$ cat src/rtl/fetch_queue_if.sv
// Handshake bundle between the PC stage, instruction memory and decode for the fetch queue.
interface fetch_queue_if #(
    parameter int unsigned DATA_WIDTH = 32,
    parameter int unsigned DEPTH      = 4
);
    logic [DATA_WIDTH-1:0]    pc_i;
    logic                     pc_valid_i;
    logic                     pc_ready_o;
    logic                     imem_req_o;
    logic [DATA_WIDTH-1:0]    imem_addr_o;
    logic [31:0]              imem_rdata_i;
    logic                     flush_i;
    logic                     id_valid_o;
    logic                     id_ready_i;
    logic [31:0]              id_instr_o;
    logic [DATA_WIDTH-1:0]    id_pc_o;
    logic [$clog2(DEPTH):0]   count_o;

    modport slave (
        input  pc_i, pc_valid_i, imem_rdata_i, flush_i, id_ready_i,
        output pc_ready_o, imem_req_o, imem_addr_o, id_valid_o, id_instr_o, id_pc_o, count_o
    );

    modport master (
        output pc_i, pc_valid_i, imem_rdata_i, flush_i, id_ready_i,
        input  pc_ready_o, imem_req_o, imem_addr_o, id_valid_o, id_instr_o, id_pc_o, count_o
    );
endinterface

$ cat src/rtl/fetch_queue.sv
// Instruction fetch queue: issues one imem read per accepted PC, buffers {instr, pc} pairs
// for decode, and uses credit counting so a returning response always has a free slot.
module fetch_queue #(
    parameter int unsigned DATA_WIDTH = 32,
    parameter int unsigned DEPTH      = 4
) (
    input  logic         clk,
    input  logic         rst,
    fetch_queue_if.slave bus
);
    localparam int unsigned PW  = $clog2(DEPTH);
    localparam int unsigned CW  = PW + 1;
    localparam logic [31:0] NOP = 32'h0000_0013;

    typedef struct packed {
        logic [31:0]           instr;
        logic [DATA_WIDTH-1:0] pc;
    } entry_t;

    entry_t                mem [DEPTH];
    logic [PW-1:0]         wptr;
    logic [PW-1:0]         rptr;
    logic [CW-1:0]         count;
    logic                  inflight;
    logic [DATA_WIDTH-1:0] pc_q;

    logic [CW:0]           credit_c;
    logic                  ready_c;
    logic                  accept_c;
    logic                  push_c;
    logic                  pop_c;
    logic                  valid_c;

    // Handshake control: queued entries plus the outstanding read must fit in DEPTH.
    always_comb begin
        credit_c = (CW+1)'(count) + (CW+1)'(inflight);
        ready_c  = rst & ~bus.flush_i & (credit_c < (CW+1)'(DEPTH));
        accept_c = bus.pc_valid_i & ready_c;
        valid_c  = (count != '0);
        push_c   = inflight & ~bus.flush_i;
        pop_c    = valid_c & bus.id_ready_i & ~bus.flush_i;
    end

    // Output decode toward imem and decode; the empty queue presents a NOP at PC 0.
    always_comb begin
        bus.pc_ready_o  = ready_c;
        bus.imem_req_o  = accept_c;
        bus.imem_addr_o = bus.pc_i;
        bus.id_valid_o  = valid_c;
        bus.id_instr_o  = NOP;
        bus.id_pc_o     = '0;
        bus.count_o     = count;
        if (valid_c) begin
            bus.id_instr_o = mem[rptr].instr;
            bus.id_pc_o    = mem[rptr].pc;
        end
    end

    // Control state; flush clears everything and kills the outstanding read.
    always_ff @(posedge clk or negedge rst) begin
        if (!rst) begin
            wptr     <= '0;
            rptr     <= '0;
            count    <= '0;
            inflight <= 1'b0;
            pc_q     <= '0;
        end else if (bus.flush_i) begin
            wptr     <= '0;
            rptr     <= '0;
            count    <= '0;
            inflight <= 1'b0;
        end else begin
            inflight <= accept_c;
            if (accept_c) pc_q <= bus.pc_i;
            if (push_c)   wptr <= wptr + PW'(1);
            if (pop_c)    rptr <= rptr + PW'(1);
            case ({push_c, pop_c})
                2'b10:   count <= count + CW'(1);
                2'b01:   count <= count - CW'(1);
                default: count <= count;
            endcase
        end
    end

    // Storage needs no reset: entries are only visible while count covers them.
    always_ff @(posedge clk) begin
        if (push_c) mem[wptr] <= {bus.imem_rdata_i, pc_q};
    end
endmodule
$ cat src/flat_wrapper.sv
// flat-port wrapper written by rule: the top's interface ports become plain ports
module fetch_queue_flat 
#(
    parameter int unsigned DATA_WIDTH = 32,
    parameter int unsigned DEPTH      = 4
)
  (clk, rst, bus_pc_i, bus_pc_valid_i, bus_imem_rdata_i, bus_flush_i, bus_id_ready_i, bus_pc_ready_o, bus_imem_req_o, bus_imem_addr_o, bus_id_valid_o, bus_id_instr_o, bus_id_pc_o, bus_count_o);
  fetch_queue_if #(.DATA_WIDTH(DATA_WIDTH), .DEPTH(DEPTH)) bus_i ();
  input  logic clk;
  input  logic rst;
  input wire logic [$bits(bus_i.pc_i)-1:0] bus_pc_i;
  input wire logic [$bits(bus_i.pc_valid_i)-1:0] bus_pc_valid_i;
  input wire logic [$bits(bus_i.imem_rdata_i)-1:0] bus_imem_rdata_i;
  input wire logic [$bits(bus_i.flush_i)-1:0] bus_flush_i;
  input wire logic [$bits(bus_i.id_ready_i)-1:0] bus_id_ready_i;
  output wire logic [$bits(bus_i.pc_ready_o)-1:0] bus_pc_ready_o;
  output wire logic [$bits(bus_i.imem_req_o)-1:0] bus_imem_req_o;
  output wire logic [$bits(bus_i.imem_addr_o)-1:0] bus_imem_addr_o;
  output wire logic [$bits(bus_i.id_valid_o)-1:0] bus_id_valid_o;
  output wire logic [$bits(bus_i.id_instr_o)-1:0] bus_id_instr_o;
  output wire logic [$bits(bus_i.id_pc_o)-1:0] bus_id_pc_o;
  output wire logic [$bits(bus_i.count_o)-1:0] bus_count_o;
  assign bus_i.pc_i = bus_pc_i;
  assign bus_i.pc_valid_i = bus_pc_valid_i;
  assign bus_i.imem_rdata_i = bus_imem_rdata_i;
  assign bus_i.flush_i = bus_flush_i;
  assign bus_i.id_ready_i = bus_id_ready_i;
  assign bus_pc_ready_o = bus_i.pc_ready_o;
  assign bus_imem_req_o = bus_i.imem_req_o;
  assign bus_imem_addr_o = bus_i.imem_addr_o;
  assign bus_id_valid_o = bus_i.id_valid_o;
  assign bus_id_instr_o = bus_i.id_instr_o;
  assign bus_id_pc_o = bus_i.id_pc_o;
  assign bus_count_o = bus_i.count_o;
  fetch_queue #(.DATA_WIDTH(DATA_WIDTH), .DEPTH(DEPTH)) u_core (.clk(clk), .rst(rst), .bus(bus_i));
endmodule
$ cat config.mk
export PLATFORM = asap7
export DESIGN_NAME = fetch_queue_flat
export DESIGN_NICKNAME = d
export VERILOG_FILES = /design/src/rtl/fetch_queue_if.sv /design/src/rtl/fetch_queue.sv /design/src/flat_wrapper.sv
export SDC_FILE = /design/constraint.sdc
export NUM_CORES = 1
export LEC_CHECK = 0
export BUFFER_PORTS_ARGS = -buffer_cell BUFx2_ASAP7_75t_R
export CAP_MARGIN = 20
export CORE_AREA = 1 1 18.8 19
export CORNER = TC
export DETAILED_ROUTE_END_ITERATION = 10
export DIE_AREA = 0 0 19.8 20
export PLACE_DENSITY = 0.95
export SYNTH_ARGS = -nofsm -noshare
export SYNTH_HDL_FRONTEND = slang
export SYNTH_SLANG_ARGS = --single-unit
export TNS_END_PERCENT = 50
$ cat constraint.sdc
# times in ps, capacitances in fF
create_clock -name clk -period 640 [get_ports clk]
set_clock_uncertainty 20 [all_clocks]
set_input_delay 128 -clock clk [delete_from_list [all_inputs] [get_ports clk]]
set_output_delay 128 -clock clk [all_outputs]
set_load 0.5 [all_outputs]
# ---- Word level (Yosys, flattened, before mapping)
# Memories as Yosys holds them, arrays and structs flattened.
# Index checks and enable logic that the tools add are counted.
dict set report totals {
  ram_bits 256
  register_bits 40
  mem_count 1
  word_cells 37
  input_bits 69
  out_inout_bits 102
}
dict set report op_classes {
  bitwise 7
  eq_ne 2
  n_lt_le_gt_ge 1
  n_mux 11
  reduce_logical 5
  add_sub_neg 5
}
# name depth width read_ports rd_clocked_by_memory_dff write_ports line_no
set memory_table {}
lappend memory_table {u_core.mem 4 64 1 0 1 fetch_queue.sv:20} ;# entry_t mem [DEPTH];
# op count
set op_table {}
lappend op_table {{2-to-1 mux 32 bit} 2}
lappend op_table {{2-to-1 mux 2 bit} 4}
lappend op_table {{AND 1 bit} 6}
lappend op_table {{case mux 3 bit (2 select lines)} 1}
lappend op_table {{nonzero test 3 bit} 2}
lappend op_table {{adder 2 x 1 -> 2 bit, second input constant} 2}
lappend op_table {{adder 3 x 1 -> 4 bit} 1}
lappend op_table {{less-than comparator 4 x 3 -> 1 bit, second input constant} 1}
lappend op_table {{nonzero test 2 bit} 2}
lappend op_table {{adder 3 x 1 -> 3 bit, second input constant} 1}
lappend op_table {{2-to-1 mux 1 bit} 3}
lappend op_table {{2-to-1 mux 3 bit} 1}
lappend op_table {{subtractor 3 x 1 -> 3 bit, second input constant} 1}
lappend op_table {{== test 2 x 1 -> 1 bit, second input constant} 1}
lappend op_table {{== test 2 bit, second input constant} 1}
lappend op_table {{AND reduction 2 bit} 1}
lappend op_table {{inverter 1 bit} 1}

# ---- Logic depth before layout (Yosys ltp)
# Gate-level depths: netlist (run 1).
dict set report depth {
  word_depth 6
  ltp_mapped 8
  ltp_nobuf 5
}

# ---- Worst setup path before layout (run 1)
# OpenSTA, ideal clock, no wires.
dict set report synth_timing {
  kind {in2out}
  from {in bus_flush_i}
  to {out bus_imem_req_o}
  t_required_ps 492.0
  t_arrival_ps 258.4
  setup_slack_ps 233.6
  stages 5
  path_buffers 3
  path_cell_list {BUFx3 > INVx2 > AND5x2 > BUFx12f > BUFx4f}
}
dict set report synth_between {
  elab_chain_cells 4
}
# item line_no
set synth_lines {}
lappend synth_lines {{from (decl)} flat_wrapper.sv:14} ;# input wire logic [$bits(bus_i.flush_i)-1:0] bus_flush_i;
lappend synth_lines {{inverter 1 bit (no source line)} --}
lappend synth_lines {{AND 1 bit (2 in a row)} fetch_queue.sv:37} ;# ready_c = rst & ~bus.flush_i & (credit_c < (CW+1)'(DEPTH));
lappend synth_lines {{AND 1 bit} fetch_queue.sv:38} ;# accept_c = bus.pc_valid_i & ready_c;
lappend synth_lines {{to (decl)} flat_wrapper.sv:17} ;# output wire logic [$bits(bus_i.imem_req_o)-1:0] bus_imem_req_o;
# Every way passes these cells.

# ---- Worst setup path after layout (run 1)
dict set report layout_timing {
  from {reg u_core.rptr[0]}
  to {out bus_id_pc_o[31]}
}
dict set report layout_between {
  elab_chain_cells 2
}
# item line_no
set layout_lines {}
lappend layout_lines {{from (decl)} fetch_queue.sv:22} ;# logic [PW-1:0] rptr;
lappend layout_lines {{from (signal assigned)} fetch_queue.sv:76} ;# if (pop_c) rptr <= rptr + PW'(1);
lappend layout_lines {{memory (4 x 64 bit)} --}
lappend layout_lines {{2-to-1 mux 32 bit} fetch_queue.sv:53} ;# if (valid_c) begin
lappend layout_lines {{to (decl)} flat_wrapper.sv:21} ;# output wire logic [$bits(bus_i.id_pc_o)-1:0] bus_id_pc_o;
# Every way passes these cells.

==> reports/results.ini, run 1 <==
[yosys]
synth_flop_cell = DFFHQNx1
synth_area_per_cell_um2 = 0.1308
yosys_register_bits = 296
syn_inst = 1521
syn_area_um2 = 198.9
yosys-top-cells-count = DFFHQNx1, NAND2x1, AO21x1
synth.top_cell.area_share = 0.3753
ys_types = 27
async_reset_ff_frac = 0.1351
synth_top_area_cell = DFFHQNx1
synth_warnings = 1
synth_seq_area_share = 0.4515
post-synth-top-count-cell = DFFHQNx1
synth.area.top_cells = DFFHQNx1, NAND2x1, DFFASRHQNx1

[floorplan]
num_rows = 66
die_h_um = 20
io_pins = 171
design.die.area_um2 = 396.0
initial_core_util = 0.6283
die_w_um = 19.80
core_um2 = 316.6

[pwr]
power_leakage_nw = 206.6
p_int_mw = 1.057
pwr-share-clk = 0.317
combPwrFrac = 0.187
power.density_nw_per_um2 = 6591
switching_share = 0.2563
ir_drop_mv = 1.908
switchingPower_mw = 0.3644
power_frac_seq = 0.496

[layout]
final_cells = 1791
stdcell_area_um2 = 215.7
fin_nets = 1702
antenna_cells = 0
fillers = 1531
utilization = 0.6814
area_delta_synth_final_pct = 8.460
drive_gt1_frac = 0.3936

[cts]
cts_tree = done
path_clk_slew_ps = 16
cts_buffer_depth = 3
cts_made_buffers = 35
clock-sinks = 296
cts_resized = 0
cts_setup_buffers = 0
root_buffer = BUFx4
holdBufCountCts = 0
htreeDepth = 2
clk_latency_ps = 93

[timing]
hold_violations = 0
finalMaxSlewViolations = 0
max-slew-margin-rel = 0.2231
setup_viol = 0
max_slew.worst_pin.slew_ps = 248.6
hold_ws_ps = 25.66
min_period_over_period = 0.9950
fin_tns_setup_ps = 0
max_freq_ghz = 1.570
post-route-min-period_ps = 636.8

[critical_path]
cpPeakStageDelay_ps = 70
crit_chain = BUFx10 > BUFx24 > NAND2x1 > OA211x2 > OA21x2 > BUFx2
crit_fanout = 113
endpoint_kind = output port
r2r_cells = 5
startpoint_type = flip-flop
slowest_stage = DFFASRHQNx1
required_ps = 492
cp_top_family = buffers and inverters
cp.arrival_ps = 489
worst-path-buf-inv = 3
critPathKind = flip-flop to output port
cp_num_cells = 6

[drt]
vias = 13170
viasPerCell = 7.352
first_pass_iters = 5
wl_um = 3792
drc = 0
ant_nets = 0
routedWlPerCell_um = 2.117
drt-initial-drc-count = 362

[placed_design]
port_buffers = 170
place_congestion = 0.5486
dp_cells = 1727
dpl.hpwl_um = 2361
dpl-instance-area_um2 = 205.8

[job]
drv_cap = 0

[grt]
grt_pass1_vias = 12440
grt_max_degree = 181
grt_use_total = 0.1149
grt_pass1_wl_um = 6044
grt_overflow = 0

[outcome]
status = completed

[worst_hold_path]
min_path_type = primary input to asynchronous set/reset pin

-- through the flow --
step / power, mW / setup slack [ps]
after floorplan: 0.9310 / 233.6
after global routing: 1.458 / -25.01
after global placement: 0.9767 / 191.3
after detailed placement: 0.9828 / 177.0
after CTS: 1.420 / 76.86
final: 1.422 / 3.179
-- metal layers --
layer | track usage | vias up | part of all wire | routed length [um]
M1 | - | 5131 | - | -
M2 | 0.2615 | 7106 | 0.35 | 1324
M3 | 0.2384 | 801 | 0.50 | 1899
M4 | 0.03403 | 129 | 0.12 | 447
M5 | 0.02513 | 0 | 0.031 | 119
M6 | 0 | 0 | 0 | 0
M7 | 0 | - | 0 | 0
-- worst paths after layout --
check                      slack [ps]              start                    end
setup / recovery                    3     u_core.rptr[0]        bus_id_pc_o[31]
setup reg to reg                  230    u_core.inflight      u_core.mem[0][14]
hold reg to reg                    33  u_core.mem[0][27]      u_core.mem[0][27]
min in group clk                   33  u_core.mem[0][27]      u_core.mem[0][27]
hold / removal                     26                rst  u_core.bus.count_o[1]
max in group asynchronous         481                rst        u_core.pc_q[19]
-- layout make-up --
type                            count  area, um^2  area share
Tie cell                           40       1.750    0.008110
Clock buffer                       61       8.967     0.04157
Clock inverter                      2      0.1458   0.0006759
Multi-Input combinational cell    937       90.67      0.4203
Inverter                          136       6.007     0.02785
Timing Repair Buffer              187       14.52     0.06732
Tap cell                          132       3.849     0.01784
Sequential cell                   296       89.81      0.4163
-- registers in the layout, indices dropped and copies added (netlist names) --
register and flops:
u_core.rptr 2, u_core.pc_q 32, u_core.bus.count_o 3, u_core.mem 256, u_core.inflight 1, u_core.wptr 2
-- cell families (layout without fill, tap and decap cells) --
| kind of cell | after synthesis | in the layout | share of synthesized area |
|---|---|---|---|
| xor+xnor | 4 | 4 | 0.003225 |
| buf+inv | 287 | 386 | 0.09412 |
| other cells | 1 | 40 | 0.0002199 |
| simple gates | 449 | 449 | 0.1997 |
| compound gates | 484 | 484 | 0.2512 |
| flops | 296 | 296 | 0.4515 |
-- power by group through the flow --
stage          registers, mW  clock network [mW]  logic, mW
3_5_place_dp           0.722                   0      0.261
3_3_place_gp           0.720                   0      0.257
2_1_floorplan          0.714                   0      0.217
4_1_cts                0.705               0.452      0.263
5_1_grt                0.710               0.470      0.279
6_report               0.706               0.451      0.265
-- worst reg2reg max path: cells and delay by family, from the launching register on --
kind	cells	stage delay [ps]
flip-flops	1	123
buffers and inverters	1	71
AND/OR/NAND/NOR	3	167
AO/OA/AOI/OAI	1	12
-- placed cells by master (no fill, tap or decap), types with 8 or more instances in the layout --
cell type / count
DFFHQNx1: 256
NAND2x1: 188
BUFx2: 180
AO21x1: 159
INVx1: 132
AND2x2: 131
OA211x2: 128
OA21x2: 127
NOR2x1: 96
AOI21x1: 65
DFFASRHQNx1: 40
TIEHIx1: 40
BUFx8: 33
BUFx3: 12
AND3x1: 9
OR3x1: 8
BUFx4f: 8
Power figures use the tool's default switching activity.
==> run 2: changes to the inputs <==
--- a/config.mk
+++ b/config.mk
@@ -5,12 +5,13 @@
 export SDC_FILE = /design/constraint.sdc
 export NUM_CORES = 1
 export LEC_CHECK = 0
+export ABC_AREA = 1
 export BUFFER_PORTS_ARGS = -buffer_cell BUFx2_ASAP7_75t_R
 export CAP_MARGIN = 20
-export CORE_AREA = 1 1 18.8 19
+export CORE_AREA = 1 1 18.5 18.7
 export CORNER = TC
 export DETAILED_ROUTE_END_ITERATION = 10
-export DIE_AREA = 0 0 19.8 20
+export DIE_AREA = 0 0 19.5 19.7
 export PLACE_DENSITY = 0.95
 export SYNTH_ARGS = -nofsm -noshare
 export SYNTH_HDL_FRONTEND = slang
==> run 2 against run 1 <==
Count of clock-buffer cells in the layout decreased by 2. Sequential cell count unchanged. Worst setup slack improved by 42 ps. Critical path type unchanged. The flow now finishes with violations (slew limit). Synthesized cell count decreased by 4.1%. Core utilization decreased by 0.34 points. Register-to-register slack improved by 48 ps. First-iteration DRC count decreased by 5.5%. Die area decreased by 3.0%. Via count decreased by 3.7%. Largest cell class is now registers.
==> reports/results.ini, run 2 <==
[grt]
grt_overflow = 0  ; unchanged
grt_max_degree = 130  ; -28%
grt_util_m4 = 0.02791  ; -0.006119
use_m3 = 0.2256  ; -0.01285
grtUsagem2 = 0.2547  ; -0.006782
grt_use_total = 0.1100  ; -0.004806
grt_pass1_wl_um = 5692  ; -5.8%
grt.busiest_layer = M2
grt_pass1_vias = 12130  ; -2.5%

[floorplan]
initial_core_util = 0.6222  ; -0.006014
num_rows = 65  ; -1.5%
die_w_um = 19.50  ; -1.5%
design.die.area_um2 = 384.2  ; -3.0%
die_h_um = 19.70  ; -1.5%
io_pins = 171  ; unchanged
core_um2 = 306.1  ; -3.3%

[yosys]
synth_flop_cell = DFFHQNx1
synth_area_per_cell_um2 = 0.1306  ; about the same
synth_seq_area_share = 0.4715  ; +0.01998
synth_warnings = 1  ; unchanged
synthXorXnorAreaFrac = 0  ; -0.003225
synth.top_cell.area_share = 0.3919  ; +0.01661
synth_comb_area_leader = compound AO/OA/AOI/OAI gates
yosys_register_bits = 296  ; unchanged
synthAdderAreaFrac = 0  ; unchanged
synth_top_area_cell = DFFHQNx1
syn_area_um2 = 190.5  ; -4.2%
yosys-top-cells-count = AO21x1, NOR2x1, DFFHQNx1
synth_compound_area_frac = 0.3019  ; +0.05069
synth_simple_gate_area_frac = 0.1467  ; -0.05294
synth.area.top_cells = DFFHQNx1, AO21x1, NOR2x1
syn_inst = 1458  ; -4.1%
post-synth-top-count-cell = AO21x1
async_reset_ff_frac = 0.1351  ; unchanged
ys_types = 22  ; -19%

[timing]
finalMaxSlewViolations = 46  ; +46
max_freq_ghz = 1.682  ; +7.1%
max_slew.worst_pin.slew_ps = 366.8  ; +118.2 ps
fin_tns_setup_ps = 0  ; unchanged
max-slew-margin-rel = -0.1464  ; -0.3695
post-route-min-period_ps = 594.7  ; -42.12 ps
min_period_over_period = 0.9292  ; -0.06581
rsz0062_at_grt = no
setup_viol = 0  ; unchanged
hold_violations = 0  ; unchanged

[pwr]
ir_drop_mv = 2.943  ; +54%
power_leakage_nw = 169.7  ; -18%
power.total_mw = 2.045  ; +44%
power.density_nw_per_um2 = 9852  ; +49%

[cts]
cts_buffer_depth = 3  ; unchanged
holdBufCountCts = 0  ; unchanged
clock-sinks = 296  ; unchanged
clk_latency_ps = 93  ; about the same
cts_resized = 0  ; unchanged
cts_made_buffers = 35  ; unchanged
root_buffer = BUFx4
path_clk_slew_ps = 17  ; about the same
cts_setup_buffers = 0  ; unchanged
cts_tree = done
htreeDepth = 2  ; unchanged

[outcome]
violations = slew limit
status = complete, but fails checks

[critical_path]
endpoint_kind = output port
cp.arrival_ps = 447  ; -42 ps
r2r-start = u_core.inflight
reg2reg_to = u_core.mem[1][51]
required_ps = 492  ; about the same
startpoint_type = flip-flop
r2r_cells = 5  ; unchanged
crit_fanout = 125  ; +11%
critPathKind = flip-flop to output port
startpoint = u_core.rptr[0]
r2r_setup_slack_ps = 278  ; +48 ps

[worst_hold_path]
min_to = u_core.pc_q[27]
hold_start = bus_pc_i[27]
min_path_type = primary input to flip-flop
holdPathStages = 3

[layout]
area_delta_synth_final_pct = 8.956
drive_gt1_frac = 0.1665  ; -0.2272
antenna_cells = 0  ; unchanged
fin_nets = 1644  ; -3.4%
final_cells = 1728  ; -3.5%
largest_reg_flops = 256  ; unchanged
final_common_cell = AO21x1
mostFrequentLayoutCells = AO21x1, NOR2x1, DFFHQNx1
top_register = u_core.mem

[drt]
drc = 0  ; unchanged
drt-initial-drc-count = 342  ; -5.5%
wl_um = 3508  ; -7.5%
ant_nets = 0  ; unchanged
first_pass_iters = 4  ; -1
vias = 12680  ; -3.7%
routedWlPerCell_um = 2.030  ; -4.1%
viasPerCell = 7.340  ; -0.16%

[placed_design]
place_congestion = 0.5388  ; -1.8%
dp_cells = 1668  ; -3.4%
port_buffers = 170  ; unchanged
dpl.hpwl_um = 2121  ; -10%

[job]
drv_cap = 0  ; unchanged

[run 2: changes by cell type after synthesis, moves of 5 or more]
cell     before  now
OA211x2     128    0
AO21x1      159  505
INVx1       133   75
NAND2x1     194   40
OR3x1         8    1
OA21x2      127   14
OAI21x1       5   38
NOR2x1       96  267
OR4x1         5    0
BUFx6f        8    1
AND2x2      131    0
[run 2: cells by family (layout without fill, tap and decap cells)]
logic type	Yosys count	in the layout
AO/OA/AOI/OAI	621	621
AND/OR/NAND/NOR	318	318
flip-flops	296	296
buffers and inverters	222	323
other	1	40
[run 2: report_power, final]
| part | internal, mW | switching [mW] |
|---|---|---|
| combinational | 0.393 | 0.365 |
| sequential | 0.757 | 0.0821 |
| clock | 0.259 | 0.188 |
| total | 1.41 | 0.636 |
[run 2: worst max-delay path by stage]
stage	end	depth (start not counted)
finish	bus_id_pc_o[7]	5
global route	bus_id_pc_o[6]	6
CTS	bus_id_pc_o[26]	6
detailed placement	bus_id_pc_o[26]	6
global placement	bus_id_instr_o[0]	6
floorplan	bus_imem_req_o	7
[run 2: layer usage]
metal / part of all wire / up-vias / wire, um
M1: - / 4996 / -
M2: 0.37 / 6709 / 1284
M3: 0.48 / 853 / 1691
M4: 0.12 / 126 / 411
M5: 0.034 / 0 / 120
M6: 0 / 0 / 0
M7: 0 / - / 0
[run 2: critical path, stage by stage, from the launching register on]
cell and delay (ps):
DFFASRHQNx1 71, BUFx6f 47, AO21x1 66, AO21x1 26, AOI21x1 12, BUFx2 24
[run 2: cell type report]
class                      instances  area [um^2]
multi-input combinational        939        85.45
timing repair buffer             186        14.26
sequential                       296        89.81
clock buffer                      59        8.894
clock inverter                     1       0.1021
fill                            1516        98.58
tie                               40        1.750
inverter                          77        3.470
tap                              130        3.791
[run 2: through the flow]
stage	util	worst slack (ps)	hold WS, ps	area, um^2
floorplan	-	231.7	48.62	192.2
global placement	0.6486	193.3	50.52	198.5
detailed placement	0.6486	190.8	50.52	198.5
CTS	0.6780	89.29	29.98	207.5
global route	0.6780	72.54	28.03	207.5
finish	0.6780	45.30	33.67	207.5
==> run 3: changes to the inputs <==
--- a/config.mk
+++ b/config.mk
@@ -13,6 +13,7 @@
 export DETAILED_ROUTE_END_ITERATION = 10
 export DIE_AREA = 0 0 19.5 19.7
 export PLACE_DENSITY = 0.95
+export RECOVER_POWER = 50
 export SYNTH_ARGS = -nofsm -noshare
 export SYNTH_HDL_FRONTEND = slang
 export SYNTH_SLANG_ARGS = --single-unit
==> run 3 against run 2 <==
The flow still finishes with violations (slew limit). Register-to-register slack got worse by 110 ps. Hold slack better by 0.25 ps. Cell area down 0.16%. Sequential power about the same. Worst setup slack improved by 0.35 ps. Sequential share of layout area increased by 0.070 points. Die area is the same. Final cell count stayed put. Combinational power is essentially flat. Count of clock-buffer cells in the layout did not move. Critical path type unchanged. Critical endpoint unchanged.
==> reports/results.ini, run 3 (synthesis results as in run 2) <==
[placed_design]
port_buffers = 170  ; unchanged
place_congestion = 0.5388  ; unchanged
dp_cells = 1668  ; unchanged
dpl.hpwl_um = 2121  ; unchanged
dpl-instance-area_um2 = 198.5  ; unchanged

[drt]
routedWlPerCell_um = 2.029  ; about the same
viasPerCell = 7.306  ; -0.47%
highest_layer = M5
vias = 12620  ; -0.47%
drc = 0  ; unchanged
first_pass_iters = 4  ; unchanged
m4_wirelength_um = 408  ; -0.73%
dr_wl_m3_um = 1692  ; about the same
ant_nets = 0  ; unchanged
drt-initial-drc-count = 339  ; -0.88%
wl_m2_um = 1285  ; about the same
wl_um = 3506  ; about the same

[layout]
area_delta_synth_final_pct = 8.780
mostFrequentLayoutCells = AO21x1, NOR2x1, DFFHQNx1
fillers = 1519  ; +0.20%
fin_nets = 1644  ; unchanged
stdcell_area_um2 = 207.2  ; -0.16%
top_register = u_core.mem
utilization = 0.6769  ; -0.001096
final_common_cell = AO21x1
antenna_cells = 0  ; unchanged
largest_reg_flops = 256  ; unchanged
final_cells = 1728  ; unchanged
drive_gt1_frac = 0.1665  ; unchanged

[critical_path]
critPathKind = flip-flop to output port
endpoint_kind = output port
crit_fanout = 125  ; unchanged
cp.arrival_ps = 446  ; about the same
crit_chain = BUFx6f > AO21x1 > AO21x1 > AOI21x1 > BUFx2
required_ps = 492  ; about the same
startpoint_type = flip-flop
slowest_stage = DFFASRHQNx1
timing.critical_path.mode_cell = AO21x1
cpPeakStageDelay_ps = 71  ; about the same

[cts]
clk_latency_ps = 93  ; about the same
root_buffer = BUFx4
holdBufCountCts = 0  ; unchanged
path_clk_slew_ps = 16  ; about the same
cts_tree = done
htreeDepth = 2  ; unchanged
clock-sinks = 296  ; unchanged
cts_made_buffers = 35  ; unchanged
cts_buffer_depth = 3  ; unchanged
cts_resized = 0  ; unchanged
cts_setup_buffers = 0  ; unchanged

[pwr]
p_int_mw = 1.410  ; about the same
power_frac_seq = 0.410  ; about the same
switching_share = 0.3105  ; -0.0003242
combPwrFrac = 0.371  ; about the same
ir_drop_mv = 2.939  ; -0.16%
pwr-share-clk = 0.218  ; about the same
switchingPower_mw = 0.6350  ; about the same
power.density_nw_per_um2 = 9869  ; +0.18%
power_leakage_nw = 168.5  ; -0.69%

[grt]
grt_max_degree = 130  ; unchanged
grt_pass1_vias = 12130  ; unchanged
grt_pass1_wl_um = 5692  ; unchanged
grt_use_total = 0.1100  ; unchanged
grt_overflow = 0  ; unchanged

[timing]
setup_viol = 0  ; unchanged
max_slew.worst_pin.slew_ps = 448.3  ; +81.49 ps
max-slew-margin-rel = -0.4010  ; -0.2547
min_period_over_period = 0.9287  ; about the same
fin_tns_setup_ps = 0  ; unchanged
post-route-min-period_ps = 594.4  ; -0.3461 ps
hold_violations = 0  ; unchanged
hold_ws_ps = 33.92  ; +0.2510 ps
rsz0062_at_grt = no
finalMaxSlewViolations = 359  ; +680%
max_freq_ghz = 1.682  ; about the same

[floorplan]
core_um2 = 306.1  ; unchanged
design.die.area_um2 = 384.2  ; unchanged
die_h_um = 19.70  ; unchanged
num_rows = 65  ; unchanged
initial_core_util = 0.6222  ; unchanged
die_w_um = 19.50  ; unchanged
io_pins = 171  ; unchanged

[job]
drv_cap = 0  ; unchanged

[outcome]
status = complete, but fails checks
violations = slew limit

[worst_hold_path]
min_path_type = primary input to flip-flop

run 3: changes by cell type in the layout (fill, tap and decap cells not counted):
cell / before / now
BUFx6f: 6 / 2
BUFx3: 9 / 6
BUFx2: 177 / 184
run 3: path summary, 6_finish.rpt:
kind / to / slack, ps / startpoint / cells after the start
min reg2reg: u_core.mem[0][29] / 51 / u_core.mem[0][29] / 2
min: u_core.pc_q[20] / 34 / bus_pc_i[20] / 3
max reg2reg: u_core.mem[2][14] / 169 / u_core.inflight / 5
max in group asynchronous: u_core.pc_q[2] / 483 / rst / 2
max: bus_id_pc_o[7] / 46 / u_core.rptr[0] / 5
min in group asynchronous: u_core.pc_q[23] / 69 / rst / 2
run 3: per-stage QoR:
| stage | setup WS, ps | power, mW |
|---|---|---|
| floorplan | 231.7 | 1.440 |
| global placement | 193.3 | 1.603 |
| detailed placement | 190.8 | 1.614 |
| CTS | 89.29 | 2.051 |
| global route | 72.54 | 2.112 |
| finish | 45.64 | 2.045 |
run 3: power groups by stage:
stage	clock network [mW]	registers (mW)	logic, mW
2_1_floorplan	0	0.845	0.596
3_3_place_gp	0	0.854	0.749
3_5_place_dp	0	0.855	0.759
4_1_cts	0.449	0.839	0.763
5_1_grt	0.467	0.845	0.800
6_report	0.446	0.839	0.759
run 3: layout make-up:
type,count,area (um^2),share of cell area
repair buffers,186,13.92,0.06720
clock buffers,59,8.894,0.04292
tie cells,40,1.750,0.008444
multi-input cells,939,85.45,0.4124
inverters,77,3.470,0.01675
flip-flops and latches,296,89.81,0.4335
well taps,130,3.791,0.01830
clock inverters,1,0.1021,0.0004926
run 3: worst max-delay path: cells and delay by family, from the launching register on:
family,cells,cell delay (ps)
flops,1,71
buf+inv,2,70
compound gates,3,104
run 3: routing by layer:
| layer | up-vias | track usage |
|---|---|---|
| M7 | - | 0 |
| M2 | 6677 | 0.2547 |
| M1 | 4996 | - |
| M5 | 0 | 0.02797 |
| M6 | 0 | 0 |
| M4 | 126 | 0.02791 |
| M3 | 825 | 0.2256 |
